===== src/rtl/panda_risc_v_imem_fetch_queue_if.sv =====
// Bundles the fetch controller's instruction-memory request/response channel
// and its fetch-result channel toward decode.
interface panda_risc_v_imem_fetch_queue_if #(
  parameter int unsigned PREDEC_W = 64
);

  // instruction-memory request channel
  logic [31:0]         imem_req_addr;
  logic                imem_req_valid;
  logic                imem_req_ready;

  // instruction-memory response channel (in request order)
  logic [31:0]         imem_resp_rdata;
  logic [1:0]          imem_resp_err;
  logic                imem_resp_valid;

  // fetch-result channel toward decode
  logic [31:0]         if_res_pc;
  logic [31:0]         if_res_inst;
  logic [PREDEC_W-1:0] if_res_predec;
  logic [3:0]          if_res_msg;
  logic                if_res_valid;
  logic                if_res_ready;

  // fetch controller side
  modport master (
    output imem_req_addr,
    output imem_req_valid,
    input  imem_req_ready,
    input  imem_resp_rdata,
    input  imem_resp_err,
    input  imem_resp_valid,
    output if_res_pc,
    output if_res_inst,
    output if_res_predec,
    output if_res_msg,
    output if_res_valid,
    input  if_res_ready
  );

  // bus control unit / decode side
  modport slave (
    input  imem_req_addr,
    input  imem_req_valid,
    output imem_req_ready,
    output imem_resp_rdata,
    output imem_resp_err,
    output imem_resp_valid,
    input  if_res_pc,
    input  if_res_inst,
    input  if_res_predec,
    input  if_res_msg,
    input  if_res_valid,
    output if_res_ready
  );

endinterface


===== src/rtl/panda_risc_v_imem_fetch_queue.sv =====
// IFU fetch controller: issues instruction fetches, bounds outstanding work to
// OUTS_MAX, discards responses made stale by reset/flush redirects and buffers
// good responses in a fetch-result FIFO for decode.
module panda_risc_v_imem_fetch_queue #(
  parameter int unsigned OUTS_MAX         = 4,
  parameter int unsigned PREDEC_W         = 64,
  parameter int          simulation_delay = 1
) (
  input  logic                       clk,
  input  logic                       resetn,

  input  logic                       rst_req,
  input  logic                       flush_req,
  input  logic [31:0]                flush_addr,
  output logic                       to_rst,
  output logic                       to_flush,
  output logic [31:0]                flush_addr_hold,

  output logic [31:0]                now_pc,
  input  logic [31:0]                new_pc,
  input  logic                       to_jump,
  output logic [31:0]                now_inst,
  input  logic [PREDEC_W-1:0]        predec_msg,
  input  logic                       illegal_inst,
  input  logic                       issue_hold,
  output logic                       vld_inst_gotten,

  output logic [$clog2(OUTS_MAX):0]  outs_cnt,

  panda_risc_v_imem_fetch_queue_if.master bus
);

  localparam int unsigned AW = $clog2(OUTS_MAX);
  localparam int unsigned CW = AW + 1;

  // Elaboration-time parameter sanity check
  if (OUTS_MAX < 2 || OUTS_MAX > 8 || (OUTS_MAX & (OUTS_MAX - 1)) != 0 ||
      simulation_delay < 0) begin : g_param_chk
    $error("panda_risc_v_imem_fetch_queue: OUTS_MAX must be a power of 2 in 2..8");
  end

  typedef struct packed {
    logic                to_jump;
    logic                illegal;
    logic [1:0]          err;
    logic [PREDEC_W-1:0] predec;
    logic [31:0]         inst;
    logic [31:0]         pc;
  } fq_entry_t;

  // redirect stretching
  logic                r_rst_pend;
  logic                r_flush_pend;
  logic [31:0]         r_flush_addr;

  // common pending: a good instruction whose follow-on fetch is not yet accepted
  logic                r_cpend;
  logic [31:0]         r_rdata;

  // in-flight tracking (PC + suppress queue)
  logic [31:0]         r_now_pc;
  logic [31:0]         r_pcq [OUTS_MAX];
  logic [OUTS_MAX-1:0] r_supq;
  logic [AW-1:0]       r_pcq_wptr;
  logic [AW-1:0]       r_pcq_rptr;

  // fetch-result FIFO, pointers carry one wrap bit
  fq_entry_t           r_fifo [OUTS_MAX];
  logic [CW-1:0]       r_fifo_wptr;
  logic [CW-1:0]       r_fifo_rptr;

  logic [CW-1:0]       r_outs_cnt;

  logic                w_clr;
  logic                w_acc;
  logic                w_pop;
  logic                w_vld;
  logic                w_sup_resp;
  logic                w_req_valid;
  logic                w_res_valid;
  logic [CW-1:0]       w_fifo_cnt;
  logic                w_fifo_empty;
  logic                w_fifo_full;
  logic [CW-1:0]       w_cnt_nxt;
  fq_entry_t           w_wr_entry;
  fq_entry_t           w_rd_entry;

  assign w_clr        = rst_req | flush_req;
  assign w_acc        = w_req_valid & bus.imem_req_ready;

  assign w_fifo_cnt   = r_fifo_wptr - r_fifo_rptr;
  assign w_fifo_empty = (w_fifo_cnt == '0);
  assign w_fifo_full  = (w_fifo_cnt == CW'(OUTS_MAX));

  // A response is good unless its request predates a redirect
  assign w_vld        = bus.imem_resp_valid & ~r_supq[r_pcq_rptr] & ~w_clr;
  assign w_sup_resp   = bus.imem_resp_valid & ~w_vld;

  assign w_res_valid  = ~w_fifo_empty & ~w_clr;
  assign w_pop        = w_res_valid & bus.if_res_ready;

  assign to_rst          = rst_req | r_rst_pend;
  assign to_flush        = flush_req | r_flush_pend;
  assign flush_addr_hold = r_flush_pend ? r_flush_addr : flush_addr;

  // Redirects always issue; otherwise one fetch per received instruction
  assign w_req_valid = (r_outs_cnt < CW'(OUTS_MAX)) &
                       (to_rst | to_flush | ((w_vld | r_cpend) & ~issue_hold));

  assign now_inst        = r_cpend ? r_rdata : bus.imem_resp_rdata;
  assign now_pc          = r_now_pc;
  assign vld_inst_gotten = w_vld;
  assign outs_cnt        = r_outs_cnt;

  assign bus.imem_req_addr  = new_pc;
  assign bus.imem_req_valid = w_req_valid;

  assign w_rd_entry        = r_fifo[r_fifo_rptr[AW-1:0]];
  assign bus.if_res_valid  = w_res_valid;
  assign bus.if_res_pc     = w_rd_entry.pc;
  assign bus.if_res_inst   = w_rd_entry.inst;
  assign bus.if_res_predec = w_rd_entry.predec;
  assign bus.if_res_msg    = {w_rd_entry.to_jump, w_rd_entry.illegal, w_rd_entry.err};

  // Assemble the FIFO write payload from the current response and pre-decode
  always_comb begin
    w_wr_entry         = '0;
    w_wr_entry.to_jump = to_jump;
    w_wr_entry.illegal = illegal_inst;
    w_wr_entry.err     = bus.imem_resp_err;
    w_wr_entry.predec  = predec_msg;
    w_wr_entry.inst    = bus.imem_resp_rdata;
    w_wr_entry.pc      = r_pcq[r_pcq_rptr];
  end

  // Next outstanding count: new fetch in, popped or discarded work out
  always_comb begin
    w_cnt_nxt = r_outs_cnt + CW'(w_acc) - CW'(w_pop) - CW'(w_sup_resp);
    if (w_clr) begin
      w_cnt_nxt = w_cnt_nxt - w_fifo_cnt;
    end
  end

  // Hold reset/flush redirects until the redirect fetch is accepted
  always_ff @(posedge clk or negedge resetn) begin
    if (!resetn) begin
      r_rst_pend   <= 1'b0;
      r_flush_pend <= 1'b0;
      r_flush_addr <= '0;
    end else begin
      r_rst_pend   <= (r_rst_pend | rst_req) & ~w_acc;
      r_flush_pend <= (r_flush_pend | flush_req) & ~w_acc;
      if (flush_req) begin
        r_flush_addr <= flush_addr;
      end
    end
  end

  // Keep the last response word and track an instruction awaiting its follow-on fetch
  always_ff @(posedge clk or negedge resetn) begin
    if (!resetn) begin
      r_cpend <= 1'b0;
      r_rdata <= '0;
    end else begin
      if (bus.imem_resp_valid) begin
        r_rdata <= bus.imem_resp_rdata;
      end
      if (w_vld & ~w_acc & ~to_rst & ~to_flush) begin
        r_cpend <= 1'b1;
      end else if (w_acc | w_clr) begin
        r_cpend <= 1'b0;
      end
    end
  end

  // PC and suppress queues for in-flight fetches; a redirect marks all older entries stale
  always_ff @(posedge clk or negedge resetn) begin
    if (!resetn) begin
      r_now_pc   <= '0;
      r_pcq_wptr <= '0;
      r_pcq_rptr <= '0;
      r_supq     <= '0;
      for (int i = 0; i < int'(OUTS_MAX); i++) begin
        r_pcq[i] <= '0;
      end
    end else begin
      if (w_acc) begin
        r_now_pc          <= new_pc;
        r_pcq[r_pcq_wptr] <= new_pc;
        r_pcq_wptr        <= r_pcq_wptr + AW'(1);
      end
      if (bus.imem_resp_valid) begin
        r_pcq_rptr <= r_pcq_rptr + AW'(1);
      end
      // slots outside the in-flight window are rewritten on push, so marking them is harmless
      for (int i = 0; i < int'(OUTS_MAX); i++) begin
        if (w_acc && (AW'(i) == r_pcq_wptr)) begin
          r_supq[i] <= 1'b0;
        end else if (w_clr) begin
          r_supq[i] <= 1'b1;
        end
      end
    end
  end

  // Fetch-result FIFO; a redirect empties it in the same cycle
  always_ff @(posedge clk or negedge resetn) begin
    if (!resetn) begin
      r_fifo_wptr <= '0;
      r_fifo_rptr <= '0;
      for (int i = 0; i < int'(OUTS_MAX); i++) begin
        r_fifo[i] <= '0;
      end
    end else begin
      if (w_vld) begin
        r_fifo[r_fifo_wptr[AW-1:0]] <= w_wr_entry;
        r_fifo_wptr                 <= r_fifo_wptr + CW'(1);
      end
      if (w_clr) begin
        r_fifo_rptr <= r_fifo_wptr;
      end else if (w_pop) begin
        r_fifo_rptr <= r_fifo_rptr + CW'(1);
      end
    end
  end

  // Outstanding fetch counter (in flight + buffered)
  always_ff @(posedge clk or negedge resetn) begin
    if (!resetn) begin
      r_outs_cnt <= '0;
    end else begin
      r_outs_cnt <= w_cnt_nxt;
    end
  end

  // The outstanding limit guarantees room for every good response
  a_no_overflow: assert property (@(posedge clk) disable iff (!resetn)
                                  w_vld |-> (!w_fifo_full || w_pop))
    else $error("fetch-result FIFO written while full");

endmodule

===== src/flat_wrapper.sv =====
// flat-port wrapper written by rule: the top's interface ports become plain ports
module panda_risc_v_imem_fetch_queue_flat 
#(
  parameter int unsigned OUTS_MAX         = 4,
  parameter int unsigned PREDEC_W         = 64,
  parameter int          simulation_delay = 1
)
  (clk, resetn, rst_req, flush_req, flush_addr, to_rst, to_flush, flush_addr_hold, now_pc, new_pc, to_jump, now_inst, predec_msg, illegal_inst, issue_hold, vld_inst_gotten, outs_cnt, bus_imem_req_addr, bus_imem_req_valid, bus_imem_req_ready, bus_imem_resp_rdata, bus_imem_resp_err, bus_imem_resp_valid, bus_if_res_pc, bus_if_res_inst, bus_if_res_predec, bus_if_res_msg, bus_if_res_valid, bus_if_res_ready);
  panda_risc_v_imem_fetch_queue_if #(.PREDEC_W(PREDEC_W)) bus_i ();
  input  logic clk;
  input  logic resetn;
  input  logic rst_req;
  input  logic flush_req;
  input  logic [31:0] flush_addr;
  output logic to_rst;
  output logic to_flush;
  output logic [31:0] flush_addr_hold;
  output logic [31:0] now_pc;
  input  logic [31:0] new_pc;
  input  logic to_jump;
  output logic [31:0] now_inst;
  input  logic [PREDEC_W-1:0] predec_msg;
  input  logic illegal_inst;
  input  logic issue_hold;
  output logic vld_inst_gotten;
  output logic [$clog2(OUTS_MAX):0] outs_cnt;
  output wire logic [$bits(bus_i.imem_req_addr)-1:0] bus_imem_req_addr;
  output wire logic [$bits(bus_i.imem_req_valid)-1:0] bus_imem_req_valid;
  input wire logic [$bits(bus_i.imem_req_ready)-1:0] bus_imem_req_ready;
  input wire logic [$bits(bus_i.imem_resp_rdata)-1:0] bus_imem_resp_rdata;
  input wire logic [$bits(bus_i.imem_resp_err)-1:0] bus_imem_resp_err;
  input wire logic [$bits(bus_i.imem_resp_valid)-1:0] bus_imem_resp_valid;
  output wire logic [$bits(bus_i.if_res_pc)-1:0] bus_if_res_pc;
  output wire logic [$bits(bus_i.if_res_inst)-1:0] bus_if_res_inst;
  output wire logic [$bits(bus_i.if_res_predec)-1:0] bus_if_res_predec;
  output wire logic [$bits(bus_i.if_res_msg)-1:0] bus_if_res_msg;
  output wire logic [$bits(bus_i.if_res_valid)-1:0] bus_if_res_valid;
  input wire logic [$bits(bus_i.if_res_ready)-1:0] bus_if_res_ready;
  assign bus_imem_req_addr = bus_i.imem_req_addr;
  assign bus_imem_req_valid = bus_i.imem_req_valid;
  assign bus_i.imem_req_ready = bus_imem_req_ready;
  assign bus_i.imem_resp_rdata = bus_imem_resp_rdata;
  assign bus_i.imem_resp_err = bus_imem_resp_err;
  assign bus_i.imem_resp_valid = bus_imem_resp_valid;
  assign bus_if_res_pc = bus_i.if_res_pc;
  assign bus_if_res_inst = bus_i.if_res_inst;
  assign bus_if_res_predec = bus_i.if_res_predec;
  assign bus_if_res_msg = bus_i.if_res_msg;
  assign bus_if_res_valid = bus_i.if_res_valid;
  assign bus_i.if_res_ready = bus_if_res_ready;
  panda_risc_v_imem_fetch_queue #(.OUTS_MAX(OUTS_MAX), .PREDEC_W(PREDEC_W), .simulation_delay(simulation_delay)) u_core (.clk(clk), .resetn(resetn), .rst_req(rst_req), .flush_req(flush_req), .flush_addr(flush_addr), .to_rst(to_rst), .to_flush(to_flush), .flush_addr_hold(flush_addr_hold), .now_pc(now_pc), .new_pc(new_pc), .to_jump(to_jump), .now_inst(now_inst), .predec_msg(predec_msg), .illegal_inst(illegal_inst), .issue_hold(issue_hold), .vld_inst_gotten(vld_inst_gotten), .outs_cnt(outs_cnt), .bus(bus_i));
endmodule

===== config.mk =====
export PLATFORM = ihp-sg13g2
export DESIGN_NAME = panda_risc_v_imem_fetch_queue_flat
export DESIGN_NICKNAME = d
export VERILOG_FILES = /design/src/rtl/panda_risc_v_imem_fetch_queue_if.sv /design/src/rtl/panda_risc_v_imem_fetch_queue.sv /design/src/flat_wrapper.sv
export SDC_FILE = /design/constraint.sdc
export NUM_CORES = 1
export LEC_CHECK = 0
export BUFFER_PORTS_ARGS = -buffer_cell sg13g2_buf_2
export CELL_PAD_IN_SITES_DETAIL_PLACEMENT = 1
export CELL_PAD_IN_SITES_GLOBAL_PLACEMENT = 1
export CORE_MARGIN = 25
export CORE_UTILIZATION = 47
export DETAILED_ROUTE_END_ITERATION = 6
export PLACE_DENSITY_LB_ADDON = 0.1
export SLEW_MARGIN = 20
export SYNTH_ARGS = -nofsm -noshare
export SYNTH_HDL_FRONTEND = slang
export SYNTH_SLANG_ARGS = --single-unit

===== constraint.sdc =====
create_clock -name clk -period 3 [get_ports clk]
set_clock_uncertainty 0.05 [all_clocks]
set_input_delay 0.15 -clock clk [delete_from_list [all_inputs] [get_ports clk]]
set_output_delay 0.15 -clock clk [all_outputs]
set_load 0.05 [all_outputs]

==> implementation parameters, run 1 <==
Parameter                              Value

Outcome
  Status ... finished, violations left
  Failing checks ... fanout limit

Timing
  Fmax achieved ... 383 MHz
  Final Cycle Share ... 0.870
  Number of endpoints with negative hold slack in the final report ... 0
  Tightest Pin Transition ... 652 ps
  Post-route minimum period ... 2610 ps
  Final setup vio count ... 0
  Final hold slack ... 123 ps
  Total Negative Setup Slacks ... 0 ps
  Setup repair after global routing missed its margin ... no
  Worst slew slack as a fraction of its limit ... 0.740
  Pins Over Slew Limit ... 0
  Max-fanout violation count ... 1

Synthesis
  Dominant combinational cell family by area after synthesis ... multiplexers
  Biggest area contributors in the synthesized netlist ... dfrbpq_1 61%, mux2_1 24%, mux4_1 10%
  Simple-gate portion of the synthesized area ... 0.00962
  Warning count from the yosys run ... 1
  Number of flip-flops and latches in the synthesized netlist ... 772
  Xor and xnor area share after synthesis ... 0.00630
  Syn Std Cell Area ... 62200 um^2
  Number of nets in the synthesized netlist ... 2298
  Prevailing post-synth register cell ... dfrbpq_1
  Mux cell area share after synthesis ... 0.340
  Number of library cell types mapped by synthesis ... 34
  Share of synthesized area occupied by flip-flops and latches ... 0.608
  Post-synthesis cell type with the largest combined area ... dfrbpq_1
  Mean area per synthesized cell ... 29.3 um^2
  Area share of the largest cell type after synthesis ... 0.608
  Post-Syn Instances ... 2126
  Post-synthesis compound-gate area fraction ... 0.00399

Floorplan
  Std-Cell Core Area ... 130000 um^2
  TAP cells ... 0
  Die Outline Area ... 171000 um^2
  Die height ... 414 um
  Effective utilization at floorplan ... 0.477
  Number of rows created at floorplan ... 95
  Top-level port count ... 440
  Die outline width ... 414 um

Job
  Max-cap violations ... 0

GRT
  Largest net degree at the start of global routing ... 17
  Via count of the first global-routing pass ... 23611
  Total gr overflow ... 0
  First-pass GRT wire length ... 193000 um
  Overall track demand over capacity in global routing ... 0.0964
  Antenna violations before repair ... 0

Worst hold path
  Class of the tightest hold or removal check ... in2reg
  Capture endpoint of the worst hold path ... u_core.r_cpend
  Cell depth of the worst hold path ... 4
  Hold Crit Start ... rst_req

Cells and area
  Area added between synthesis and finish ... 21.2%
  Final net count ... 3119
  Combined area of the multi-input logic cells ... 22400 um^2
  Non-filler cells, final ... 2961
  # diodes ... 0
  Filler cell count ... 6823
  Share of cells above drive strength 1 ... 0.204
  FF+latch area ... 37800 um^2

Worst setup path
  Crit path DAT ... 2410 ps
  Largest fanout on the critical path ... 8
  CP Data Required Time ... 2800 ps
  CP endpoint kind ... primary output
  Worst-case reg-to-reg path depth ... 9
  Path type of the worst setup path ... reg2out
  Critical register-to-register path startpoint ... u_core.r_pcq_rptr[0]
  Type of element launching the critical path ... flip-flop
  Setup slack, reg-to-reg ... 580 ps
  Setup crit start ... u_core.r_fifo_rptr[0]
  Worst flop-to-flop path endpoint ... u_core.outs_cnt[2]

Detailed routing
  Metal3 routed wirelength ... 59200 um
  Detailed-router iteration count before antenna repair ... 4
  Remaining antenna violation count after routing ... 0
  WL Metal2 ... 69400 um
  DR DRC count ... 0
  Routed len/inst ... 43.7 um
  Metal4 Routed Length ... 730 um
  Top metal layer carrying routed signals ... Metal4
  Total via count in the routed design ... 20379
  Final routed wirelength across all metal layers ... 129000 um
  Via count normalized by instance count ... 6.88
  Starting DRT DRC Count ... 718

Pwr
  Total power draw ... 38.7 mW
  Worst IR drop on VDD ... 5.62 mV
  Leakage power ... 3870 nW
  Total power divided by cell area ... 513 nW/um^2

Placed design
  Last weighted congestion value of the routability-driven placer ... 0.575
  Estimated wirelength of the detail-placed design ... 97800 um
  Number of buffer cells added on primary ports ... 439
  Placed cell count ... 2666

Clock tree
  Clock Root Buffer ... buf_16
  H-tree levels ... 4
  Clock transition at the registers of the reported paths ... 30 ps
  CTS buffer count ... 114
  Max Buffers Root-to-Sink ... 3
  Clock network latency to the later pin of the worst-skew pair ... 360 ps
  Number of clock sinks seen by CTS ... 772
  Clock tree from TritonCTS ... done
==> worst max-delay path by stage <==
stage	slack, ps	cells after the start	end
after detailed placement	560	8	u_core.r_pcq[6]
after global placement	610	8	u_core.r_pcq[3]
after CTS	310	5	bus_if_res_predec[1]
final	390	5	bus_if_res_predec[27]
after floorplan	1130	13	u_core.outs_cnt[2]
after global routing	120	5	bus_if_res_predec[1]
==> synth_stat cells (3+ instances only) <==
library cell    n
nor4_1          3
xnor2_1        17
nor2_1         10
or2_1           3
a221oi_1        3
dfrbpq_1      772
nand2b_1        7
inv_1           8
o21ai_1        10
nand3b_1        4
a21oi_1        10
and3_1          4
buf_1         207
xor2_1         10
and2_1          3
mux4_1        165
buf_4           9
buf_2          28
nor3_1          9
mux2_1        819
nand3_1         3
nand2_1        10
==> sequential cells by signal (all words and copies together), names as in the netlist <==
signal,flops
u_core.r_rdata,32
u_core.r_flush_addr,32
u_core.now_pc,32
u_core.r_pcq_rptr,2
u_core.r_pcq,128
u_core.r_fifo_wptr,3
u_core.r_cpend,1
u_core.r_fifo_rptr,3
u_core.r_pcq_wptr,2
u_core.r_flush_pend,1
u_core.r_fifo,528
u_core.outs_cnt,3
u_core.r_rst_pend,1
u_core.r_supq,4
==> repair_timing <==
| item | 4_1_cts | 5_1_grt |
|---|---|---|
| setup buffers | 0 | 0 |
| hold buffers | 164 | 1 |
| gates resized for setup | 0 | 0 |
| endpoints found under the hold margin | 624 | 2 |
==> stage by stage <==
step | utilization | worst slack, ps | cell area [um^2]
finish | 0.578 | 390 | 75400
global route | 0.578 | 122 | 75400
CTS | 0.578 | 306 | 75400
detailed placement | 0.512 | 562 | 66900
global placement | 0.512 | 608 | 66900
floorplan | - | 1130 | 62200
==> final cells by class <==
class	count	area share
Clock buffer	129	0.0776
Clock inverter	1	0.000144
Inverter	9	0.000818
Multi-Input combinational cell	1099	0.297
Sequential cell	772	0.501
Timing Repair Buffer	951	0.123
==> placed cells by master (no fill, tap or decap), drive strengths merged <==
cell and n:
a21oi 10, and2 3, nand3 3, or2 3
xnor2 17, nor3 10, a22oi 1, xor2 10
nor2 11, dlygate4sd3 165, mux2 819, a21o 1
buf 915, o21ai 10, nand3b 4, nor2b 1
nand4 1, nor4 4, nand2 11, nand2b 7
mux4 165, a221oi 3, dfrbpq 772, or3 1
inv 10, and3 4
==> per-layer routing <==
metal	vias to the layer above	global-route usage
Metal5	-	0
Metal4	0	0.000293
Metal3	109	0.159
Metal2	10045	0.233
Metal1	10225	-
==> cells by family after synthesis <==
group | after synthesis
AOI/OAI and AO/OA | 25
DFF | 772
muxes | 984
xor gates and xnor gates | 27
and+or+nand+nor | 63
buffers and inverters | 255
==> power breakdown <==
part / switching, mW / total (mW) / internal (mW)
Combinational: 5.25 / 10.5 / 5.23
Sequential: 1.03 / 18.9 / 17.9
Clock: 3.07 / 9.31 / 6.23
Total: 9.35 / 38.7 / 29.4
==> worst max-delay path: stages, from the launching register on <==
cell	delay, ps
dfrbpq_1	360
buf_1	360
buf_1	350
buf_1	440
mux4_1	370
buf_2	160
(Power assumes the default switching activity.)
==> inputs of run 2 (changes only) <==
- CORE_UTILIZATION: 47 -> 35
- HOLD_SLACK_MARGIN: not set -> 0.06
==> run 2 against run 1 <==
Compared with the run above: the run still ends with fanout limit unresolved; non-clock buffer count rose by 4; clock power rose by 1%; count of clock-buffer cells in the layout did not move; power rose by 0.33%; cell count rose by 0.14%; sequential power barely moved; global-route usage fell by 1.8 points; sequential share of layout area fell by 0.069 points; die area rose by 30%; first-iteration DRC count fell by 8.6%; register-to-register slack barely moved; wire length rose by 6.1%.
==> implementation parameters, run 2 (synthesized netlist as in run 1, its figures left out) <==
Parameter                              Value

Outcome
  Status ... finished, violations left (unchanged)
  Failing checks ... fanout limit (unchanged)

Cells and area
  FF+latch area ... 37800 um^2 (unchanged)
  Combined area of the multi-input logic cells ... 22400 um^2 (unchanged)
  Post-layout util ... 0.428 (was 0.578)
  Final net count ... 3123 (was 3119)
  Registers with the highest flip-flop counts ... u_core.r_fifo: 528 flops, u_core.r_pcq: 128 flops (unchanged)
  Most common library cell in the layout ignoring fill and taps ... mux2_1 (unchanged)
  # diodes ... 0 (unchanged)
  Area added between synthesis and finish ... 21.4% (was 21.2%)
  Register bank with the most flops ... u_core.r_fifo (unchanged)
  Share of cells above drive strength 1 ... 0.204 (about the same)
  Flip-flop count of the largest register, all copies and words added ... 528 (unchanged)
  Highest-count cells in the layout ignoring fill and taps ... 819 x mux2_1, 772 x dfrbpq_1, 466 x buf_2 (was 819 x mux2_1, 772 x dfrbpq_1, 465 x buf_2)
  Filler cell count ... 10453 (was 6823)

Floorplan
  Die Outline Area ... 222000 um^2 (was 171000 um^2)
  TAP cells ... 0 (unchanged)
  Std-Cell Core Area ... 177000 um^2 (was 130000 um^2)
  Number of rows created at floorplan ... 111 (was 95)
  Effective utilization at floorplan ... 0.352 (was 0.477)
  Die outline width ... 472 um (was 414 um)
  Die height ... 472 um (was 414 um)
  Top-level port count ... 440 (unchanged)

Worst setup path
  Sequence of cells on the critical path ... buf_1 -> buf_1 -> buf_1 -> buf_1 -> buf_1 -> mux4_1 -> buf_2 (was buf_1 -> buf_1 -> buf_1 -> mux4_1 -> buf_2)
  Path type of the worst setup path ... reg2out (unchanged)
  Type of element launching the critical path ... flip-flop (unchanged)
  Crit path DAT ... 2390 ps (was 2410 ps)
  Critical path buffer and inverter count ... 6 (was 4)
  Family with the most delay on the worst path ... buffers and inverters (unchanged)
  Critical register-to-register path startpoint ... u_core.r_pcq_rptr[1] (was u_core.r_pcq_rptr[0])
  Largest fanout on the critical path ... 8 (unchanged)
  Setup crit start ... u_core.r_fifo_rptr[1] (was u_core.r_fifo_rptr[0])
  CP endpoint kind ... primary output (unchanged)
  Critical Path Most Common Cell ... buf_1 (unchanged)
  Longest individual stage delay on the worst path ... 330 ps (was 440 ps)
  CP Data Required Time ... 2800 ps (about the same)
  Cell at the slowest stage of the critical path ... buf_1 (unchanged)

Timing
  Tightest Pin Transition ... 503 ps (was 652 ps)
  Setup repair after global routing missed its margin ... no (unchanged)
  Final Cycle Share ... 0.862 (was 0.870)
  Post-route minimum period ... 2590 ps (was 2610 ps)
  Pins Over Slew Limit ... 0 (unchanged)
  Fmax achieved ... 387 MHz (was 383 MHz)
  Number of endpoints with negative hold slack in the final report ... 0 (unchanged)
  Total Negative Setup Slacks ... 0 ps (unchanged)
  Max-fanout violation count ... 1 (unchanged)
  Worst slew slack as a fraction of its limit ... 0.800 (was 0.740)
  Final setup vio count ... 0 (unchanged)

Placed design
  Estimated wirelength of the detail-placed design ... 103000 um (was 97800 um)
  Last weighted congestion value of the routability-driven placer ... 0.550 (was 0.575)
  Number of buffer cells added on primary ports ... 439 (unchanged)

Detailed routing
  Starting DRT DRC Count ... 656 (was 718)
  Metal3 routed wirelength ... 64100 um (was 59200 um)
  Metal4 Routed Length ... 579 um (was 730 um)
  DR DRC count ... 0 (unchanged)
  Detailed-router iteration count before antenna repair ... 4 (unchanged)
  WL Metal2 ... 72600 um (was 69400 um)
  Routed len/inst ... 46.3 um (was 43.7 um)
  Via count normalized by instance count ... 6.82 (was 6.88)
  Final routed wirelength across all metal layers ... 137000 um (was 129000 um)
  Remaining antenna violation count after routing ... 0 (unchanged)
  Total via count in the routed design ... 20236 (was 20379)

Pwr
  Leakage power ... 6760 nW (was 3870 nW)
  Total power divided by cell area ... 514 nW/um^2 (was 513 nW/um^2)
  Worst IR drop on VDD ... 5.23 mV (was 5.62 mV)

Clock tree
  Clock tree from TritonCTS ... done (unchanged)
  Post-cts hold buffer count ... 172 (was 164)
  Clock Root Buffer ... buf_16 (unchanged)
  CTS buffer count ... 114 (unchanged)
  Number of clock sinks seen by CTS ... 772 (unchanged)
  Setup repair bufs after CTS ... 0 (unchanged)
  Max Buffers Root-to-Sink ... 3 (unchanged)
  Clock transition at the registers of the reported paths ... 30 ps (about the same)
  Number of gates resized after cts ... 0 (unchanged)
  Clock network latency to the later pin of the worst-skew pair ... 360 ps (about the same)
  H-tree levels ... 4 (unchanged)

GRT
  Overall track demand over capacity in global routing ... 0.0785 (was 0.0964)
  First-pass GRT wire length ... 201000 um (was 193000 um)
  Total gr overflow ... 0 (unchanged)
  Antenna violations before repair ... 0 (unchanged)
  Largest net degree at the start of global routing ... 17 (unchanged)
  Via count of the first global-routing pass ... 23901 (was 23611)

Worst hold path
  Hold Crit Start ... bus_if_res_ready (was rst_req)
  Class of the tightest hold or removal check ... in2reg (unchanged)

Job
  Max-cap violations ... 0 (unchanged)
==> run 2: cell count changes in the layout (fill, tap and decap cells not counted), sizes merged <==
cell	change
buf	-3
dlygate4sd3	+7
==> run 2: metal layers <==
metal	GRT usage	part of all wire	vias up
Metal1	-	-	10238
Metal2	0.185	0.53	9930
Metal3	0.133	0.47	68
Metal4	0	0.0042	0
Metal5	0	0	-
==> run 2: where the power goes <==
group	total, mW	switching [mW]	internal, mW
Clock	9.43	3.19	6.23
Sequential	18.9	1.01	17.9
Combinational	10.5	5.26	5.24
==> run 2: area by class of cell <==
type,count,share of cell area
Clock buffer,129,0.0775
Clock inverter,1,0.000144
Inverter,9,0.000817
Multi-Input combinational cell,1099,0.296
Sequential cell,772,0.501
Timing Repair Buffer,955,0.124
==> run 2: final timing paths <==
path | endpoint | slack [ps] | depth (start not counted)
min reg2reg | u_core.r_supq[0] | 240 | 2
min | u_core.r_fifo_rptr[0] | 200 | 5
max | bus_if_res_predec[50] | 410 | 7
max reg2reg | u_core.outs_cnt[2] | 580 | 9
min in group asynchronous | u_core.r_pcq[40] | 260 | 2
max in group asynchronous | u_core.r_fifo[400] | 1810 | 5
==> run 2: metrics by stage <==
stage / cell area [um^2] / setup WS [ps] / total power, mW / cells / hold WS [ps]
after floorplan: 62200 / 1130 / 26.5 / 2126 / 197
after global placement: 66900 / 567 / 29.4 / 2663 / 231
after detailed placement: 66900 / 486 / 29.6 / 2663 / 234
after CTS: 75500 / 252 / 39.2 / 2965 / 109
after global routing: 75500 / 91.4 / 40.3 / 2965 / 163
final: 75500 / 414 / 38.8 / 2965 / 197
==> run 2: worst min-delay path, cell delays in order <==
cell and delay, ps:
buf_2 80, nand2_1 90, nor2_2 100, xnor2_1 90, o21ai_1 50
==> inputs of run 3 (changes only) <==
- CORE_MARGIN: 25 -> 30
- SETUP_SLACK_MARGIN: not set -> 0.3
==> run 3 against run 2 <==
Compared with the run above: the run still ends with fanout limit unresolved; die area grew 4.3%; power up 0.22%; worst hold slack worse by 69 ps; combinational power about the same; cell count is 0.13% lower; cell area about the same; count of clock-buffer cells in the layout is the same; critical path depth decreased by 2.
==> implementation parameters, run 3 (synthesized netlist as in run 1, its figures left out) <==
Parameter                              Value

Cells and area
  Share of cells above drive strength 1 ... 0.208 (was 0.204)
  Final net count ... 3119 (was 3123)
  Post-layout util ... 0.428 (about the same)
  # diodes ... 0 (unchanged)
  Register bank with the most flops ... u_core.r_fifo (unchanged)
  Filler cell count ... 10441 (was 10453)
  Flip-flop count of the largest register, all copies and words added ... 528 (unchanged)
  Most common library cell in the layout ignoring fill and taps ... mux2_1 (unchanged)
  Highest-count cells in the layout ignoring fill and taps ... 819 x mux2_1, 772 x dfrbpq_1, 472 x buf_2 (was 819 x mux2_1, 772 x dfrbpq_1, 466 x buf_2)
  Registers with the highest flip-flop counts ... u_core.r_fifo: 528 flops, u_core.r_pcq: 128 flops (unchanged)
  Area added between synthesis and finish ... 21.4% (about the same)
  Final design instance area without fill ... 75500 um^2 (about the same)

Floorplan
  Std-Cell Core Area ... 177000 um^2 (unchanged)
  Die Outline Area ... 232000 um^2 (was 222000 um^2)
  Die outline width ... 482 um (was 472 um)
  Number of rows created at floorplan ... 111 (unchanged)
  Effective utilization at floorplan ... 0.352 (unchanged)
  TAP cells ... 0 (unchanged)
  Die height ... 482 um (was 472 um)
  Top-level port count ... 440 (unchanged)

Detailed routing
  Final routed wirelength across all metal layers ... 141000 um (was 137000 um)
  Routed len/inst ... 47.6 um (was 46.3 um)
  Total via count in the routed design ... 20404 (was 20236)
  Via count normalized by instance count ... 6.89 (was 6.82)
  Detailed-router iteration count before antenna repair ... 4 (unchanged)
  DR DRC count ... 0 (unchanged)
  Metal4 Routed Length ... 619 um (was 579 um)
  Starting DRT DRC Count ... 603 (was 656)
  Remaining antenna violation count after routing ... 0 (unchanged)
  WL Metal2 ... 73600 um (was 72600 um)
  Metal3 routed wirelength ... 66700 um (was 64100 um)

Worst setup path
  Setup slack, reg-to-reg ... 590 ps (was 580 ps)
  Family with the most delay on the worst path ... buffers and inverters (unchanged)
  Largest fanout on the critical path ... 8 (unchanged)
  CP Depth ... 5 (was 7)
  Cell at the slowest stage of the critical path ... buf_1 (unchanged)
  Sequence of cells on the critical path ... buf_1 -> buf_1 -> buf_1 -> mux4_1 -> buf_2 (was buf_1 -> buf_1 -> buf_1 -> buf_1 -> buf_1 -> mux4_1 -> buf_2)
  CP Data Required Time ... 2800 ps (about the same)
  Worst Setup EP ... bus_if_res_inst[27] (was bus_if_res_predec[50])
  Longest individual stage delay on the worst path ... 430 ps (was 330 ps)
  Worst-case reg-to-reg path depth ... 9 (unchanged)
  Setup crit start ... u_core.r_fifo_rptr[0] (was u_core.r_fifo_rptr[1])
  Path type of the worst setup path ... reg2out (unchanged)
  Crit path DAT ... 2260 ps (was 2390 ps)
  Critical path buffer and inverter count ... 4 (was 6)
  Worst flop-to-flop path endpoint ... u_core.outs_cnt[2] (unchanged)
  Critical Path Most Common Cell ... buf_1 (unchanged)
  CP endpoint kind ... primary output (unchanged)
  Critical register-to-register path startpoint ... u_core.r_pcq_rptr[1] (unchanged)
  Type of element launching the critical path ... flip-flop (unchanged)

Job
  Max-cap violations ... 0 (unchanged)

Timing
  Max-fanout violation count ... 1 (unchanged)
  Setup repair after global routing missed its margin ... no (unchanged)
  Total Negative Setup Slacks ... 0 ps (unchanged)
  Fmax achieved ... 407 MHz (was 387 MHz)
  Number of endpoints with negative hold slack in the final report ... 0 (unchanged)
  Pins Over Slew Limit ... 0 (unchanged)
  Post-route minimum period ... 2460 ps (was 2590 ps)
  Final setup vio count ... 0 (unchanged)
  Tightest Pin Transition ... 509 ps (was 503 ps)
  Worst slew slack as a fraction of its limit ... 0.797 (was 0.800)
  Final Cycle Share ... 0.818 (was 0.862)

Clock tree
  Clock Root Buffer ... buf_16 (unchanged)
  Max Buffers Root-to-Sink ... 3 (unchanged)
  Clock tree from TritonCTS ... done (unchanged)
  Setup repair bufs after CTS ... 0 (unchanged)
  CTS buffer count ... 114 (unchanged)
  H-tree levels ... 4 (unchanged)
  Clock transition at the registers of the reported paths ... 30 ps (about the same)
  Clock network latency to the later pin of the worst-skew pair ... 360 ps (about the same)
  Number of clock sinks seen by CTS ... 772 (unchanged)

Pwr
  Leakage power ... 6760 nW (about the same)
  Worst IR drop on VDD ... 4.90 mV (was 5.23 mV)
  Total power divided by cell area ... 515 nW/um^2 (was 514 nW/um^2)
  Total power draw ... 38.9 mW (was 38.8 mW)

Placed design
  Number of buffer cells added on primary ports ... 439 (unchanged)
  Placed standard-cell area ... 66900 um^2 (about the same)
  Last weighted congestion value of the routability-driven placer ... 0.552 (was 0.550)
  Estimated wirelength of the detail-placed design ... 107000 um (was 103000 um)

Worst hold path
  Class of the tightest hold or removal check ... in2reg (unchanged)

GRT
  First-pass GRT wire length ... 204000 um (was 201000 um)
  Largest net degree at the start of global routing ... 17 (unchanged)
  Total gr overflow ... 0 (unchanged)
  Via count of the first global-routing pass ... 23826 (was 23901)
  Overall track demand over capacity in global routing ... 0.0772 (was 0.0785)
  Antenna violations before repair ... 1 (was 0)

Outcome
  Status ... finished, violations left (unchanged)
  Failing checks ... fanout limit (unchanged)
run 3: cell types whose count changed in the layout (fill, tap and decap cells not counted), sizes merged:
cell and change:
dlygate4sd3 -5, buf +1
run 3: per-stage QoR:
| stage | hold WS (ps) | setup slack, ps | instances |
|---|---|---|---|
| global placement | 242 | 655 | 2664 |
| detailed placement | 233 | 565 | 2664 |
| CTS | 72.4 | 389 | 2961 |
| global route | 121 | 301 | 2961 |
| finish | 128 | 545 | 2961 |
| floorplan | 197 | 1130 | 2126 |
run 3: power by group:
| group | total [mW] | switching, mW | internal (mW) |
|---|---|---|---|
| Sequential | 18.9 | 1.02 | 17.9 |
| Combinational | 10.6 | 5.37 | 5.24 |
| Clock | 9.39 | 3.15 | 6.23 |
run 3: routing by layer:
layer | global-route usage | vias up | share of wire
Metal4 | 0 | 0 | 0.0044
Metal5 | 0 | - | 0
Metal3 | 0.132 | 72 | 0.47
Metal1 | - | 10223 | -
Metal2 | 0.180 | 10109 | 0.52
run 3: what timing repair did:
item                                    4_1_cts  5_1_grt
endpoints found under the setup margin        0        6
hold endpoints to repair                    627        0
hold buffers                                167        0
gates resized for setup                       0        2
run 3: worst min-delay path by stage:
stage | cells after the start | slack, ps | end | start
after CTS | 4 | 70 | u_core.r_cpend | flush_req
after detailed placement | 2 | 230 | u_core.r_supq[1] | u_core.r_supq[1]
final | 4 | 130 | u_core.r_cpend | flush_req
after floorplan | 0 | 200 | u_core.now_pc[0] | resetn
after global routing | 4 | 120 | u_core.r_cpend | flush_req
after global placement | 2 | 240 | u_core.r_supq[1] | u_core.r_supq[1]
run 3: final cells by class:
| type | count | area [um^2] | area share |
|---|---|---|---|
| Clock inverter | 1 | 10.9 | 0.000144 |
| Multi-Input combinational cell | 1099 | 22400 | 0.296 |
| Clock buffer | 129 | 5850 | 0.0775 |
| Timing Repair Buffer | 951 | 9380 | 0.124 |
| Sequential cell | 772 | 37800 | 0.501 |
| Inverter | 9 | 61.7 | 0.000817 |
run 3: worst reg2reg max path, stage delays in order, from the launching register on:
cell and delay (ps):
dfrbpq_1 340, mux4_1 230, or3_1 250, inv_8 50, o21ai_1 200, a221oi_1 490, nand2_2 170, a221oi_1 190
nand4_1 170, xnor2_1 130
